==> src/rtl/lcd_ctrl_pkg.sv <==
// lcd_ctrl_pkg
//   Shared definitions for the character-LCD write sequencer: FSM state
//   encodings, power-on init ROM length and byte constants, the clear/home
//   detect mask and small helper functions.
package lcd_ctrl_pkg;

   typedef enum logic [2:0] {
      ST_PWR_WAIT,
      ST_LOAD,
      ST_SETUP,
      ST_PULSE,
      ST_HOLD,
      ST_EXEC,
      ST_IDLE
   } state_t;

   localparam int          INIT_LEN      = 6;
   localparam logic [7:0]  LCD_FUNC_SET  = 8'h38;
   localparam logic [7:0]  LCD_DISP_ON   = 8'h0C;
   localparam logic [7:0]  LCD_CLEAR     = 8'h01;
   localparam logic [7:0]  LCD_ENTRY     = 8'h06;
   // Commands whose upper six bits are zero (0x01/0x02/0x03) need the long wait.
   localparam logic [7:0]  CLR_HOME_MASK = 8'hFC;

   function automatic int imax(input int a, input int b);
      return (a > b) ? a : b;
   endfunction

   function automatic logic is_clr_home(input logic rs, input logic [7:0] d);
      return !rs && ((d & CLR_HOME_MASK) == 8'h00);
   endfunction

endpackage

==> src/rtl/lcd_timer.sv <==
// lcd_timer
//   Loadable down-counter shared by every timed state of lcd_ctrl.
//   Loading N makes 'done' assert on the Nth cycle after the load edge, so a
//   state that loads N on entry and leaves on 'done' lasts exactly N cycles.
// Ports
//   clk, rst   clock / async active-high reset (counter resets to RST_VAL)
//   load       load strobe (wins over counting)
//   load_val   value to load
//   done       counter has reached 1 (last cycle of the interval)
module lcd_timer #(
   parameter int             CW      = 8,
   parameter logic [CW-1:0]  RST_VAL = '0
) (
   input  logic           clk,
   input  logic           rst,
   input  logic           load,
   input  logic [CW-1:0]  load_val,
   output logic           done
);

   logic [CW-1:0] cnt;

   always_ff @(posedge clk or posedge rst) begin
      if (rst)              cnt <= RST_VAL;
      else if (load)        cnt <= load_val;
      else if (cnt != '0)   cnt <= cnt - 1'b1;
   end

   assign done = (cnt == CW'(1));

endmodule

==> src/rtl/lcd_ctrl.sv <==
// lcd_ctrl
//   Write-only sequencer for an HD44780-style character LCD. After reset it
//   waits T_POWERON cycles, runs the 6-entry init ROM, then accepts one byte
//   at a time over valid/ready and generates setup / enable / hold / execute
//   timing for each write.
// Ports
//   clk, rst            clock / async active-high reset
//   req_valid/ready     byte handshake (transfer on valid & ready)
//   req_rs, req_data    register select (0 cmd, 1 data) and byte
//   init_done           sticky init-complete flag
//   lcd_data/rs/rw/en   LCD bus (rw tied low)
module lcd_ctrl
   import lcd_ctrl_pkg::*;
#(
   parameter int T_POWERON = 750000,
   parameter int T_AS      = 3,
   parameter int T_PW      = 12,
   parameter int T_AH      = 2,
   parameter int T_EXEC    = 2500,
   parameter int T_CLEAR   = 100000
) (
   input  logic        clk,
   input  logic        rst,
   input  logic        req_valid,
   input  logic        req_rs,
   input  logic [7:0]  req_data,
   output logic        req_ready,
   output logic        init_done,
   output logic [7:0]  lcd_data,
   output logic        lcd_rs,
   output logic        lcd_rw,
   output logic        lcd_en
);

   localparam int T_MAX = imax(imax(imax(T_POWERON, T_AS), imax(T_PW, T_AH)),
                               imax(T_EXEC, T_CLEAR));
   localparam int CW    = $clog2(T_MAX + 1);

   state_t         state;
   logic [2:0]     init_idx;
   logic [7:0]     req_byte;
   logic           req_rs_q;
   logic           tmr_ld;
   logic [CW-1:0]  tmr_val;
   logic           tmr_done;

   function automatic logic [7:0] init_rom(input logic [2:0] idx);
      case (idx)
         3'd0, 3'd1, 3'd2: return LCD_FUNC_SET;
         3'd3:             return LCD_DISP_ON;
         3'd4:             return LCD_CLEAR;
         3'd5:             return LCD_ENTRY;
         default:          return LCD_FUNC_SET;
      endcase
   endfunction

   // Each timed state is entered with the timer loaded to its length; the
   // load happens on the edge that leaves the previous state.
   always_comb begin
      tmr_ld  = 1'b0;
      tmr_val = '0;
      case (state)
         ST_LOAD:  begin tmr_ld = 1'b1;     tmr_val = CW'(T_AS); end
         ST_SETUP: begin tmr_ld = tmr_done; tmr_val = CW'(T_PW); end
         ST_PULSE: begin tmr_ld = tmr_done; tmr_val = CW'(T_AH); end
         // lcd_rs/lcd_data already hold the byte being executed
         ST_HOLD:  begin
            tmr_ld  = tmr_done;
            tmr_val = is_clr_home(lcd_rs, lcd_data) ? CW'(T_CLEAR) : CW'(T_EXEC);
         end
         default: ;
      endcase
   end

   lcd_timer #(
      .CW      (CW),
      .RST_VAL (CW'(T_POWERON))
   ) u_timer (
      .clk      (clk),
      .rst      (rst),
      .load     (tmr_ld),
      .load_val (tmr_val),
      .done     (tmr_done)
   );

   assign lcd_rw = 1'b0;

   always_ff @(posedge clk or posedge rst) begin
      if (rst) begin
         state     <= ST_PWR_WAIT;
         init_idx  <= '0;
         req_byte  <= '0;
         req_rs_q  <= 1'b0;
         lcd_en    <= 1'b0;
         lcd_rs    <= 1'b0;
         lcd_data  <= '0;
         req_ready <= 1'b0;
         init_done <= 1'b0;
      end else begin
         case (state)
            ST_PWR_WAIT: if (tmr_done) state <= ST_LOAD;
            ST_LOAD: begin
               if (!init_done) begin
                  lcd_rs   <= 1'b0;
                  lcd_data <= init_rom(init_idx);
               end else begin
                  lcd_rs   <= req_rs_q;
                  lcd_data <= req_byte;
               end
               state <= ST_SETUP;
            end
            ST_SETUP: if (tmr_done) begin
               lcd_en <= 1'b1;
               state  <= ST_PULSE;
            end
            ST_PULSE: if (tmr_done) begin
               lcd_en <= 1'b0;
               state  <= ST_HOLD;
            end
            ST_HOLD: if (tmr_done) state <= ST_EXEC;
            ST_EXEC: if (tmr_done) begin
               if (!init_done && init_idx != 3'(INIT_LEN - 1)) begin
                  init_idx <= init_idx + 3'd1;
                  state    <= ST_LOAD;
               end else begin
                  init_done <= 1'b1;
                  req_ready <= 1'b1;
                  state     <= ST_IDLE;
               end
            end
            ST_IDLE: if (req_valid && req_ready) begin
               req_rs_q  <= req_rs;
               req_byte  <= req_data;
               req_ready <= 1'b0;
               state     <= ST_LOAD;
            end
            default: state <= ST_PWR_WAIT;
         endcase
      end
   end

endmodule

==> config.mk <==
export PLATFORM = asap7
export DESIGN_NAME = lcd_ctrl
export DESIGN_NICKNAME = d
export VERILOG_FILES = /design/src/rtl/lcd_ctrl_pkg.sv /design/src/rtl/lcd_timer.sv /design/src/rtl/lcd_ctrl.sv
export SDC_FILE = /design/constraint.sdc
export NUM_CORES = 1
export LEC_CHECK = 0
export ABC_AREA = 0
export BUFFER_PORTS_ARGS = -buffer_cell BUFx2_ASAP7_75t_R
export CAP_MARGIN = 20
export CORE_ASPECT_RATIO = 1.1
export CORE_MARGIN = 3
export CORE_UTILIZATION = 38
export CORNER = TC
export CTS_BUF_LIST = BUFx8_ASAP7_75t_R
export CTS_CLUSTER_DIAMETER = 15
export DETAILED_ROUTE_END_ITERATION = 6
export PLACE_DENSITY_LB_ADDON = 0.08
export REMOVE_ABC_BUFFERS = 1
export SKIP_LAST_GASP = 1
export SLEW_MARGIN = 20
export SYNTH_ARGS = -nofsm -noshare
export SYNTH_HDL_FRONTEND = slang
export SYNTH_SLANG_ARGS = --single-unit
export TNS_END_PERCENT = 20
==> constraint.sdc <==
# times in ps, capacitances in fF
create_clock -name clk -period 770 [get_ports clk]
set_clock_uncertainty 10 [all_clocks]
set_input_delay 77 -clock clk [delete_from_list [all_inputs] [get_ports clk]]
set_output_delay 77 -clock clk [all_outputs]
set_load 0.5 [all_outputs]
==> metrics.md, run 1 <==
| Metric | Value |
|---|---|
| Outcome | `finished, final reports clean` |
| CTS tree | `built` |
| Count of pins over their slew limit | `0` |
| Ant diodes | `0` |
| Crit path time final | `385 ps` |
| Crit. End Element | `flip-flop` |
| DRC viols | `0` |
| Worst-skew pair later-pin latency | `between 50 and 60 ps` |
| DRT Pass-1 Iters | `2` |
| Clock Tree Buf Depth | `2` |
| Post-Place Cells | `394` |
| Layout fillers | `532` |
| Setup Viol. Count Final | `0` |
| Critical register-to-register path startpoint | `state[0]$_DFFE_PP0P_` |
| Post_cts resized | `0` |
| Initial Util | `39.5%` |
| Synth Warn # | `1` |
| Total GRT Usage | `3.45%` |
| Fmax | `~2600 MHz` |
| Number of cells produced by synthesis | `around 260` |
| Worst Reg-to-Reg Cells | `5` |
| Register area share after synthesis | `45.8%` |
| Final Hold Violating Endpoints | `0` |
| Count of unique library cells instantiated by Yosys | `35` |
| Setup_tns | `0 ps` |
| # nets final | `around 340` |
| Rows | `38` |
| Slew HR | `31.2%` |
| Per-cell routed wire length | `1.82 um` |
| Drt initial violations | `38` |
| Die outline height | `16.6 um` |
| Total congestion overflow | `0` |
| Vias per inst | `6.30` |
| VDD IR max | `1040 uV` |
| Arrival time worst endpoint | `418 ps` |
| Prevailing post-synth register cell | `DFFASRHQNx1` |
| Vias post-DR | `~2500` |
| Non-filler cells, final | `402` |
| Mapped Area | `38.9 sq um` |
| Synth Register Bits | `47` |
| Worst Setup EP | `u_timer.cnt[3]$_DFFE_PP0P_` |
| RR Endpoint | `u_timer.cnt[3]$_DFFE_PP0P_` |
| First-pass GRT wire length | `approximately 1.2 mm` |
| Worst-path clk slew | `19 ps` |
| Final ANT Viol Nets | `0` |
| IO Port Bufs | `23` |
| Number of global-route vias before repair | `2405` |
| Clock sink count | `between 40 and 50` |
| Crit share post-route | `between 40% and 50%` |
| Setup Crit Path Kind | `reg2reg` |
| Cts-stage hold buffer count | `0` |
| Postcts setup bufs | `0` |
| P&R area growth vs syn | `14.9%` |
| Crit path launch | `state[0]$_DFFE_PP0P_` |
| Hold WC Path Type | `in2reg` |
| Maxcap violations | `0` |
| Total die area | `260 sq um` |
| Core area | `98.6 sq um` |
| RSZ-0062 raised after global routing | `false` |
| Final wirelength | `733 um` |
| DP Wirelength | `537 um` |
| Avg Cell Area, Syn | `0.148 sq um` |
| Max FO, Critical Path | `17` |
| Layout cell share with drive strength beyond 1 | `34.0%` |
| Flop-to-flop setup slack | `385 ps` |
| TritonCTS buffer count | `5` |
| Pwr Density | `2100 mW/mm^2` |
| Chip width | `approximately 16 um` |
| CP required | `between 800 and 900 ps` |
| I/O pin count | `25` |
| Asr flop ratio synth | `100%` |
| Htree depth | `2` |
| Startpoint Class | `flip-flop` |
| Root Driver | `BUFx8` |
| Largest net degree at the start of global routing | `48` |
| Placer Congestion | `0.539` |
| P_leak | `39.1 nW` |
| Actual slew at the worst max-slew pin | `220 ps` |
## area by class of cell
type                       count  area [sq um]  share of cell area [%]
tap                           76          2.22                    4.95
multi-input combinational    177          18.9                    42.2
clock inverter                 3         0.146                   0.326
clock buffer                   5         0.875                    1.96
sequential                    47          17.8                    39.8
inverter                      23          1.02                    2.28
tie                           48          2.10                    4.69
timing repair buffer          23          1.68                    3.75
## how the worst min path moves through the flow
stage | endpoint | start | slack [ps] | cells past startpoint
floorplan | lcd_data[0]$_DFFE_PP0P_ | lcd_data[0]$_DFFE_PP0P_ | 45 | 1
global placement | lcd_data[0]$_DFFE_PP0P_ | lcd_data[0]$_DFFE_PP0P_ | 48 | 1
detailed placement | lcd_data[0]$_DFFE_PP0P_ | lcd_data[0]$_DFFE_PP0P_ | 48 | 1
CTS | req_byte[2]$_DFFE_PP0P_ | req_data[2] | 38 | 2
global route | req_byte[3]$_DFFE_PP0P_ | req_data[3] | 37 | 2
finish | req_byte[0]$_DFFE_PP0P_ | req_data[0] | 38 | 2
## state kept, by name, summed over array words and instances (netlist names)
register / count
req_rs_q: 1
lcd_data: 8
lcd_rs: 1
req_ready: 1
lcd_en: 1
init_done: 1
req_byte: 8
u_timer.cnt: 20
state: 3
init_idx: 3
## cells in the final DEF, fill, tap and decap left out
cell,synthesis,routed
DFFASRHQNx1,47,47
TIEHIx1,1,47
OA21x2,34,34
INVx1,23,24
BUFx2,11,23
NAND2x1,21,21
AND2x2,19,19
AND3x1,12,12
OAI21x1,11,11
XNOR2x2,9,9
AO21x1,9,9
AND4x1,7,7
OR3x1,7,7
AOI21x1,6,6
AO32x1,5,5
NOR2x1,5,5
BUFx8,0,5
AND4x2,4,4
OR2x2,4,4
OA211x2,4,4
NAND3x1,3,3
XOR2x2,3,3
NAND2x2,2,2
OR4x1,2,2
OAI22x1,2,2
INVx2,0,2
AND5x1,1,1
AND5x2,1,1
NOR2x2,1,1
OR5x1,1,1
XNOR2x1,1,1
AO22x1,1,1
NOR3x1,1,1
AO221x1,1,1
TIELOx1,1,1
## logic make-up after synthesis
kind of cell	after synthesis	synth area share [%]
other	2	0.225
buffers and inverters	37	5.47
XOR/XNOR	13	5.39
flip-flops	47	45.8
AND/OR/NAND/NOR	91	23.0
AO/OA/AOI/OAI	73	20.2
## metal layers
layer	track usage [%]	wire [um]
M2	6.63	269
M3	6.90	366
M4	2.09	71
M5	1.19	26
M6	0	0
M7	0	0
## where the power goes
part	internal (mW)	total (mW)	switching, mW
clock network	0.0230	0.0466	0.0236
registers	0.0430	0.0430	0
logic	0.000768	0.00415	0.00335
## critical path, cell delays in order (launching register included)
cell	delay [ps]
DFFASRHQNx1	111
INVx1	41
AND3x1	84
NOR2x2	57
AO32x1	47
AND2x2	20
## synthesized netlist by cell type, types with 4 or more instances
cell | instances | area, sq um
NOR2x1 | 5 | 0.437
NAND2x1 | 21 | 1.84
OA21x2 | 34 | 3.47
OAI21x1 | 11 | 1.28
OA211x2 | 4 | 0.467
AO32x1 | 5 | 0.583
XNOR2x2 | 9 | 1.44
INVx1 | 23 | 1.01
BUFx2 | 11 | 0.802
AND3x1 | 12 | 1.05
OR3x1 | 7 | 0.612
AND2x2 | 19 | 1.66
DFFASRHQNx1 | 47 | 17.8
OR2x2 | 4 | 0.350
AND4x1 | 7 | 0.714
AOI21x1 | 6 | 0.700
AO21x1 | 9 | 0.787
AND4x2 | 4 | 0.467
## stage by stage
step                      power [mW]  utilization, %  area, sq um  setup slack (ps)  hold WS, ps
final                         0.0938            45.4         44.7               385         38.1
after global routing          0.0969            45.4         44.7               374         36.6
after CTS                     0.0951            45.4         44.7               392         38.5
after detailed placement      0.0484            44.3         43.7               395         48.0
after global placement        0.0484            44.3         43.7               400         48.4
after floorplan               0.0471               -         39.8               439         45.1
No activity file was read; power rests on OpenSTA's default activity.
==> run 2: changes to the inputs <==
--- a/config.mk
+++ b/config.mk
@@ -5,7 +5,7 @@
 export SDC_FILE = /design/constraint.sdc
 export NUM_CORES = 1
 export LEC_CHECK = 0
-export ABC_AREA = 0
+export ABC_AREA = 1
 export BUFFER_PORTS_ARGS = -buffer_cell BUFx2_ASAP7_75t_R
 export CAP_MARGIN = 20
 export CORE_ASPECT_RATIO = 1.1
==> constraint.sdc (replaced) <==
# times in ps, capacitances in fF
create_clock -name clk -period 370 [get_ports clk]
set_clock_uncertainty 10 [all_clocks]
set_input_delay 37 -clock clk [delete_from_list [all_inputs] [get_ports clk]]
set_output_delay 37 -clock clk [all_outputs]
set_load 0.5 [all_outputs]
==> metrics.md, run 2 <==
| Metric | Value |
|---|---|
| Setup_tns | `0 ps` |
| CP required | `between 300 and 400 ps` |
| Crit-path cells | `NAND2x2 -> NOR2x2 -> NAND2x2 -> NOR2x2 -> NAND2x2 -> NOR2x2 -> AOI21x1` |
| Non-filler cells, final | `452` |
| TritonCTS buffer count | `5` |
| Setup Crit Path Kind | `reg2reg` |
| Setup Viol. Count Final | `0` |
| Vias per inst | `5.89` |
| Total congestion overflow | `0` |
| Slowest stage delay, CP | `77 ps` |
| Crit. End Element | `flip-flop` |
| Die outline height | `17.0 um` |
| Final wirelength | `809 um` |
| Critical path depth | `7` |
| DRT Pass-1 Iters | `3` |
| Max reg flops | `20` |
| First-pass GRT wire length | `1.29 mm` |
| Arrival time worst endpoint | `344 ps` |
| Fmax | `between 3000 and 4000 MHz` |
| Post-Place Cells | `436` |
| Share of the synthesized area in the top cell type | `42.5%` |
| CTS tree | `built` |
| # nets final | `386` |
| DRC viols | `0` |
| Drt initial violations | `64` |
| Synth top area cells | `DFFASRHQNx1 42%, OAI21x1 6.7%, NAND2x1 6.5%, NOR2x1 5.6%, AOI21x1 5.6%` |
| Rows | `39` |
| Largest net degree at the start of global routing | `27` |
| Synth Warn # | `1` |
| Core area | `105 sq um` |
| I/O pin count | `25` |
| Total die area | `273 sq um` |
| Register area share after synthesis | `about 42%` |
| Pwr Density | `4110 mW/mm^2` |
| Total GRT Usage | `3.68%` |
| Clock sink count | `47` |
| Htree depth | `2` |
| Initial Util | `39.9%` |
| Biggest regs | `u_timer.cnt x20, lcd_data x8, req_byte x8` |
| RSZ-0062 raised after global routing | `false` |
| Layout cell share with drive strength beyond 1 | `25.7%` |
| Worst-skew pair later-pin latency | `between 40 and 50 ps` |
| Final ANT Viol Nets | `0` |
| Maxcap violations | `0` |
| Count of pins over their slew limit | `0` |
| P_leak | `40.7 nW` |
| Prevailing post-synth register cell | `DFFASRHQNx1` |
| Vias post-DR | `2663` |
| Biggest register | `u_timer.cnt` |
| Count of unique library cells instantiated by Yosys | `35` |
| Number of cells produced by synthesis | `289` |
| Bufs and invs on worst path | `0` |
| IO Port Bufs | `23` |
| Design Power | `203 uW` |
| Count leader, synth | `DFFASRHQNx1` |
| Synth area leader | `DFFASRHQNx1` |
| Outcome | `finished, final reports clean` |
| Final Hold Violating Endpoints | `0` |
| Worst Reg-to-Reg Cells | `7` |
| Placer Congestion | `0.521` |
| Startpoint Class | `flip-flop` |
| Crit path time final | `324 ps` |
| DP Wirelength | `about 630 um` |
| Max FO, Critical Path | `12` |
| Number of global-route vias before repair | `2558` |
| Per-cell routed wire length | `1.79 um` |
| Hold WC Path Type | `in2async` |
| Avg Cell Area, Syn | `0.145 sq um` |
| Flop-to-flop setup slack | `46 ps` |
| Actual slew at the worst max-slew pin | `139 ps` |
| Layout fillers | `around 620` |
| Delay-heaviest family, CP | `simple AND/OR/NAND/NOR gates` |
| Ant diodes | `0` |
| Clock Tree Buf Depth | `2` |
| Mapped Area | `between 40 and 50 sq um` |
| Asr flop ratio synth | `100%` |
| CP max stage cell | `DFFASRHQNx1` |
| Slew HR | `56.4%` |
| Worst-path clk slew | `18 ps` |
| Synth Register Bits | `47` |
| Most instantiated cells after synthesis | `47 x DFFASRHQNx1, 37 x INVx1, 31 x NAND2x1` |
| P&R area growth vs syn | `17.8%` |
| VDD IR max | `between 1500 and 2000 uV` |
| Root Driver | `BUFx8` |
| Commonest non-fill, non-tap cells in the layout | `47 x DFFASRHQNx1, 47 x TIEHIx1, 36 x INVx1` |
| Chip width | `16.0 um` |
| Crit share post-route | `87.7%` |
-- run 2: cell count changes in the layout (fill, tap and decap cells not counted), sizes merged, moves of 5 or more --
| cell | before | now |
|---|---|---|
| OA21 | 34 | 5 |
| NOR2 | 6 | 34 |
| NAND2 | 23 | 40 |
| BUF | 28 | 44 |
| INV | 26 | 42 |
| AND2 | 19 | 4 |
| AOI21 | 6 | 20 |
| OAI21 | 11 | 24 |
| AND4 | 11 | 3 |
| NAND3 | 3 | 9 |
| XNOR2 | 10 | 4 |
| AO21 | 9 | 14 |
| XOR2 | 3 | 8 |
-- run 2: cell families (layout without fill, tap and decap cells) --
| kind of cell | after synthesis | after routing | synth area share, % |
|---|---|---|---|
| xor+xnor | 12 | 12 | 4.59 |
| flops | 47 | 47 | 42.5 |
| compound gates | 70 | 70 | 18.7 |
| buf+inv | 47 | 86 | 6.22 |
| simple gates | 111 | 111 | 27.9 |
| other cells | 2 | 48 | 0.208 |
-- run 2: report_power, final --
group	switching (mW)	internal, mW	leakage [nW]	total, mW
clock network	0.0534	0.0487	1.37	0.102
logic	0.00744	0.00299	32.1	0.0105
registers	0	0.0905	7.25	0.0905
total	0.0608	0.142	40.7	0.203
-- run 2: metrics by stage --
stage | setup WS, ps | hold slack [ps] | area (sq um) | util [%]
finish | 45.7 | 4.05 | 49.4 | 47.0
CTS | 48.4 | 5.16 | 49.4 | 47.0
detailed placement | 48.0 | 51.8 | 47.7 | 45.4
global route | 35.1 | 5.87 | 49.4 | 47.0
floorplan | 29.2 | 34.9 | 43.2 | -
global placement | 50.2 | 50.5 | 47.7 | 45.4
-- run 2: what timing repair did --
action,4_1_cts,5_1_grt
gates resized for setup,0,0
setup buffers,0,0
hold buffers,9,0
hold endpoints to repair,9,0
-- run 2: path summary, 6_finish.rpt --
check / from / to
worst min register to register: lcd_data[6]$_DFFE_PP0P_ / lcd_data[6]$_DFFE_PP0P_
worst min-delay path: rst / req_rs_q$_DFFE_PP0P_
max in group asynchronous: rst / lcd_data[3]$_DFFE_PP0P_
min in group clk: req_data[3] / req_byte[3]$_DFFE_PP0P_
worst max-delay path: u_timer.cnt[4]$_DFFE_PP1P_ / u_timer.cnt[3]$_DFFE_PP0P_
worst max register to register: u_timer.cnt[4]$_DFFE_PP1P_ / u_timer.cnt[3]$_DFFE_PP0P_
-- run 2: area by class of cell --
class | count | area [sq um] | share of cell area (%)
Multi-Input combinational cell | 193 | 21.4 | 43.4
Sequential cell | 47 | 17.8 | 36.0
Timing Repair Buffer | 39 | 2.95 | 5.96
Tap cell | 78 | 2.27 | 4.60
Tie cell | 48 | 2.10 | 4.25
Inverter | 40 | 1.82 | 3.69
Clock buffer | 5 | 0.875 | 1.77
Clock inverter | 2 | 0.160 | 0.324
-- run 2: layer usage --
| metal | up-vias | track usage (%) | share of wire [%] | wire length, um |
|---|---|---|---|---|
| M3 | 87 | 7.77 | 52 | 419 |
| M5 | 0 | 1.22 | 3.6 | 29 |
| M6 | 0 | 0 | 0 | 0 |
| M1 | 1049 | - | - | - |
| M4 | 17 | 1.89 | 8.5 | 69 |
| M2 | 1510 | 6.96 | 36 | 290 |
| M7 | - | 0 | 0 | 0 |
==> run 3: changes to the inputs <==
==> constraint.sdc (replaced) <==
# times in ps, capacitances in fF
create_clock -name clk -period 350 [get_ports clk]
set_clock_uncertainty 10 [all_clocks]
set_input_delay 35 -clock clk [delete_from_list [all_inputs] [get_ports clk]]
set_output_delay 35 -clock clk [all_outputs]
set_load 0.5 [all_outputs]
==> metrics.md, run 3 (synthesis gave the netlist of run 2 again) <==
| Metric | Value |
|---|---|
| Root Driver | `BUFx8` |
| Commonest non-fill, non-tap cells in the layout | `47 x DFFASRHQNx1, 47 x TIEHIx1, 36 x INVx1` |
| P_leak | `41.2 nW` |
| Total congestion overflow | `0` |
| Final Hold Violating Endpoints | `0` |
| IO Port Bufs | `23` |
| RSZ-0062 raised after global routing | `false` |
| Htree depth | `2` |
| Crit path launch | `u_timer.cnt[2]$_DFFE_PP0P_` |
| Maxcap violations | `0` |
| Int Power | `153 uW` |
| Pwr Density | `between 4000 and 5000 mW/mm^2` |
| Outcome | `finished, final reports clean` |
| Total die area | `273 sq um` |
| Setup_tns | `0 ps` |
| Sw frac | `30.8%` |
| Hold WC Path Type | `in2reg` |
| Hold path startpoint | `req_data[0]` |
| VDD IR max | `1960 uV` |
| First-pass GRT wire length | `~1.3 mm` |
| Count of pins over their slew limit | `0` |
| Fin util | `a little under half` |
| Setup Crit Path Kind | `reg2reg` |
| Layout cell share with drive strength beyond 1 | `26.3%` |
| Crit path time final | `316 ps` |
| Largest net degree at the start of global routing | `28` |
| Postcts setup bufs | `0` |
| Rows | `39` |
| Vias per inst | `5.79` |
| Arrival time worst endpoint | `336 ps` |
| Placer Congestion | `0.527` |
| Biggest register | `u_timer.cnt` |
| Final Cell Area | `between 40 and 50 sq um` |
| Slew HR | `64.7%` |
| DRC viols | `0` |
| M3 Wirelength | `424 um` |
| Drt initial violations | `64` |
| Area of the multi-input gates | `21.4 sq um` |
| Sequential share of power | `a little over two fifths` |
| Startpoint Class | `flip-flop` |
| Crit. End Element | `flip-flop` |
| Vias post-DR | `2633` |
| M2 wire length | `approximately 280 um` |
| Clock Tree Buf Depth | `2` |
| Core area | `about 110 sq um` |
| Design Power | `approximately 220 uW` |
| Reg area | `17.8 sq um` |
| Number of global-route vias before repair | `approximately 2600` |
| Fmax | `3170 MHz` |
| Ant diodes | `0` |
| I/O pin count | `25` |
| Layout fillers | `570` |
| Post_cts resized | `0` |
| Final ANT Viol Nets | `0` |
| Final hold slack | `9.10 ps` |
| Initial Util | `about two fifths` |
| CTS tree | `built` |
| Max reg flops | `20` |
| DR WL M4 | `66 um` |
| Non-filler cells, final | `~460` |
| CP required | `371 ps` |
| Gate power share | `5.0%` |
| Pre-CTS WS | `approximately 32 ps` |
| # nets final | `388` |
| Critical register-to-register path startpoint | `u_timer.cnt[2]$_DFFE_PP0P_` |
| DP Wirelength | `641 um` |
| Clk pwr share | `around 52%` |
| Crit share post-route | `about nine tenths` |
| Max FO, Critical Path | `12` |
| Cts-stage hold buffer count | `10` |
| Clock sink count | `47` |
| Actual slew at the worst max-slew pin | `between 100 and 150 ps` |
| Chip width | `~16 um` |
| Worst-path clk slew | `21 ps` |
| Placed Area | `47.8 sq um` |
| Net Switching | `around 68 uW` |
| Per-cell routed wire length | `roughly 1.7 um` |
| TritonCTS buffer count | `5` |
| P&R area growth vs syn | `18.5%` |
| Worst-skew pair later-pin latency | `51 ps` |
| Setup slack after layout | `34.3 ps` |
| Final wirelength | `794 um` |
| Die outline height | `17.0 um` |
| Biggest regs | `u_timer.cnt x20, lcd_data x8, req_byte x8` |
| Total GRT Usage | `3.66%` |
| DRT Pass-1 Iters | `2` |
| Post-Place Cells | `437` |
| Setup Viol. Count Final | `0` |
==> run 3: final timing paths <==
path | endpoint | slack, ps | depth (start not counted)
max in group asynchronous | init_idx[0]$_DFFE_PP0P_ | 220 | 4
min | req_byte[0]$_DFFE_PP0P_ | 9 | 3
max | u_timer.cnt[16]$_DFFE_PP1P_ | 34 | 7
min reg2reg | lcd_data[6]$_DFFE_PP0P_ | 50 | 1
min in group asynchronous | u_timer.cnt[10]$_DFFE_PP0P_ | 11 | 3
max reg2reg | u_timer.cnt[16]$_DFFE_PP1P_ | 34 | 7
==> run 3: cell type report <==
type | count | area share, %
tie | 48 | 4.22
timing repair buffer | 41 | 6.24
clock inverter | 3 | 0.586
clock buffer | 5 | 1.76
inverter | 40 | 3.66
sequential | 47 | 35.8
tap | 78 | 4.57
multi-input combinational | 193 | 43.1
==> run 3: metal layers <==
metal / GRT usage (%) / part of all wire [%]
M5: 1.07 / 2.8
M2: 6.60 / 35
M7: 0 / 0
M4: 1.93 / 8.3
M3: 8.11 / 53
M6: 0 / 0
==> run 3: power groups by stage <==
stage	logic (mW)	registers [mW]	clock network [mW]
finish	0.0111	0.0955	0.114
global placement	0.00925	0.0984	0
global route	0.0122	0.0954	0.121
detailed placement	0.00929	0.0984	0
CTS	0.0111	0.0956	0.117
floorplan	0.00615	0.0985	0
==> run 3: critical path: stages, from the launching register on <==
cell and delay (ps):
DFFASRHQNx1 78, NAND2x2 32, NOR2x2 31, NAND2x2 26
NOR2x2 26, NAND2x2 25, NOR2x2 42, AOI21x1 23
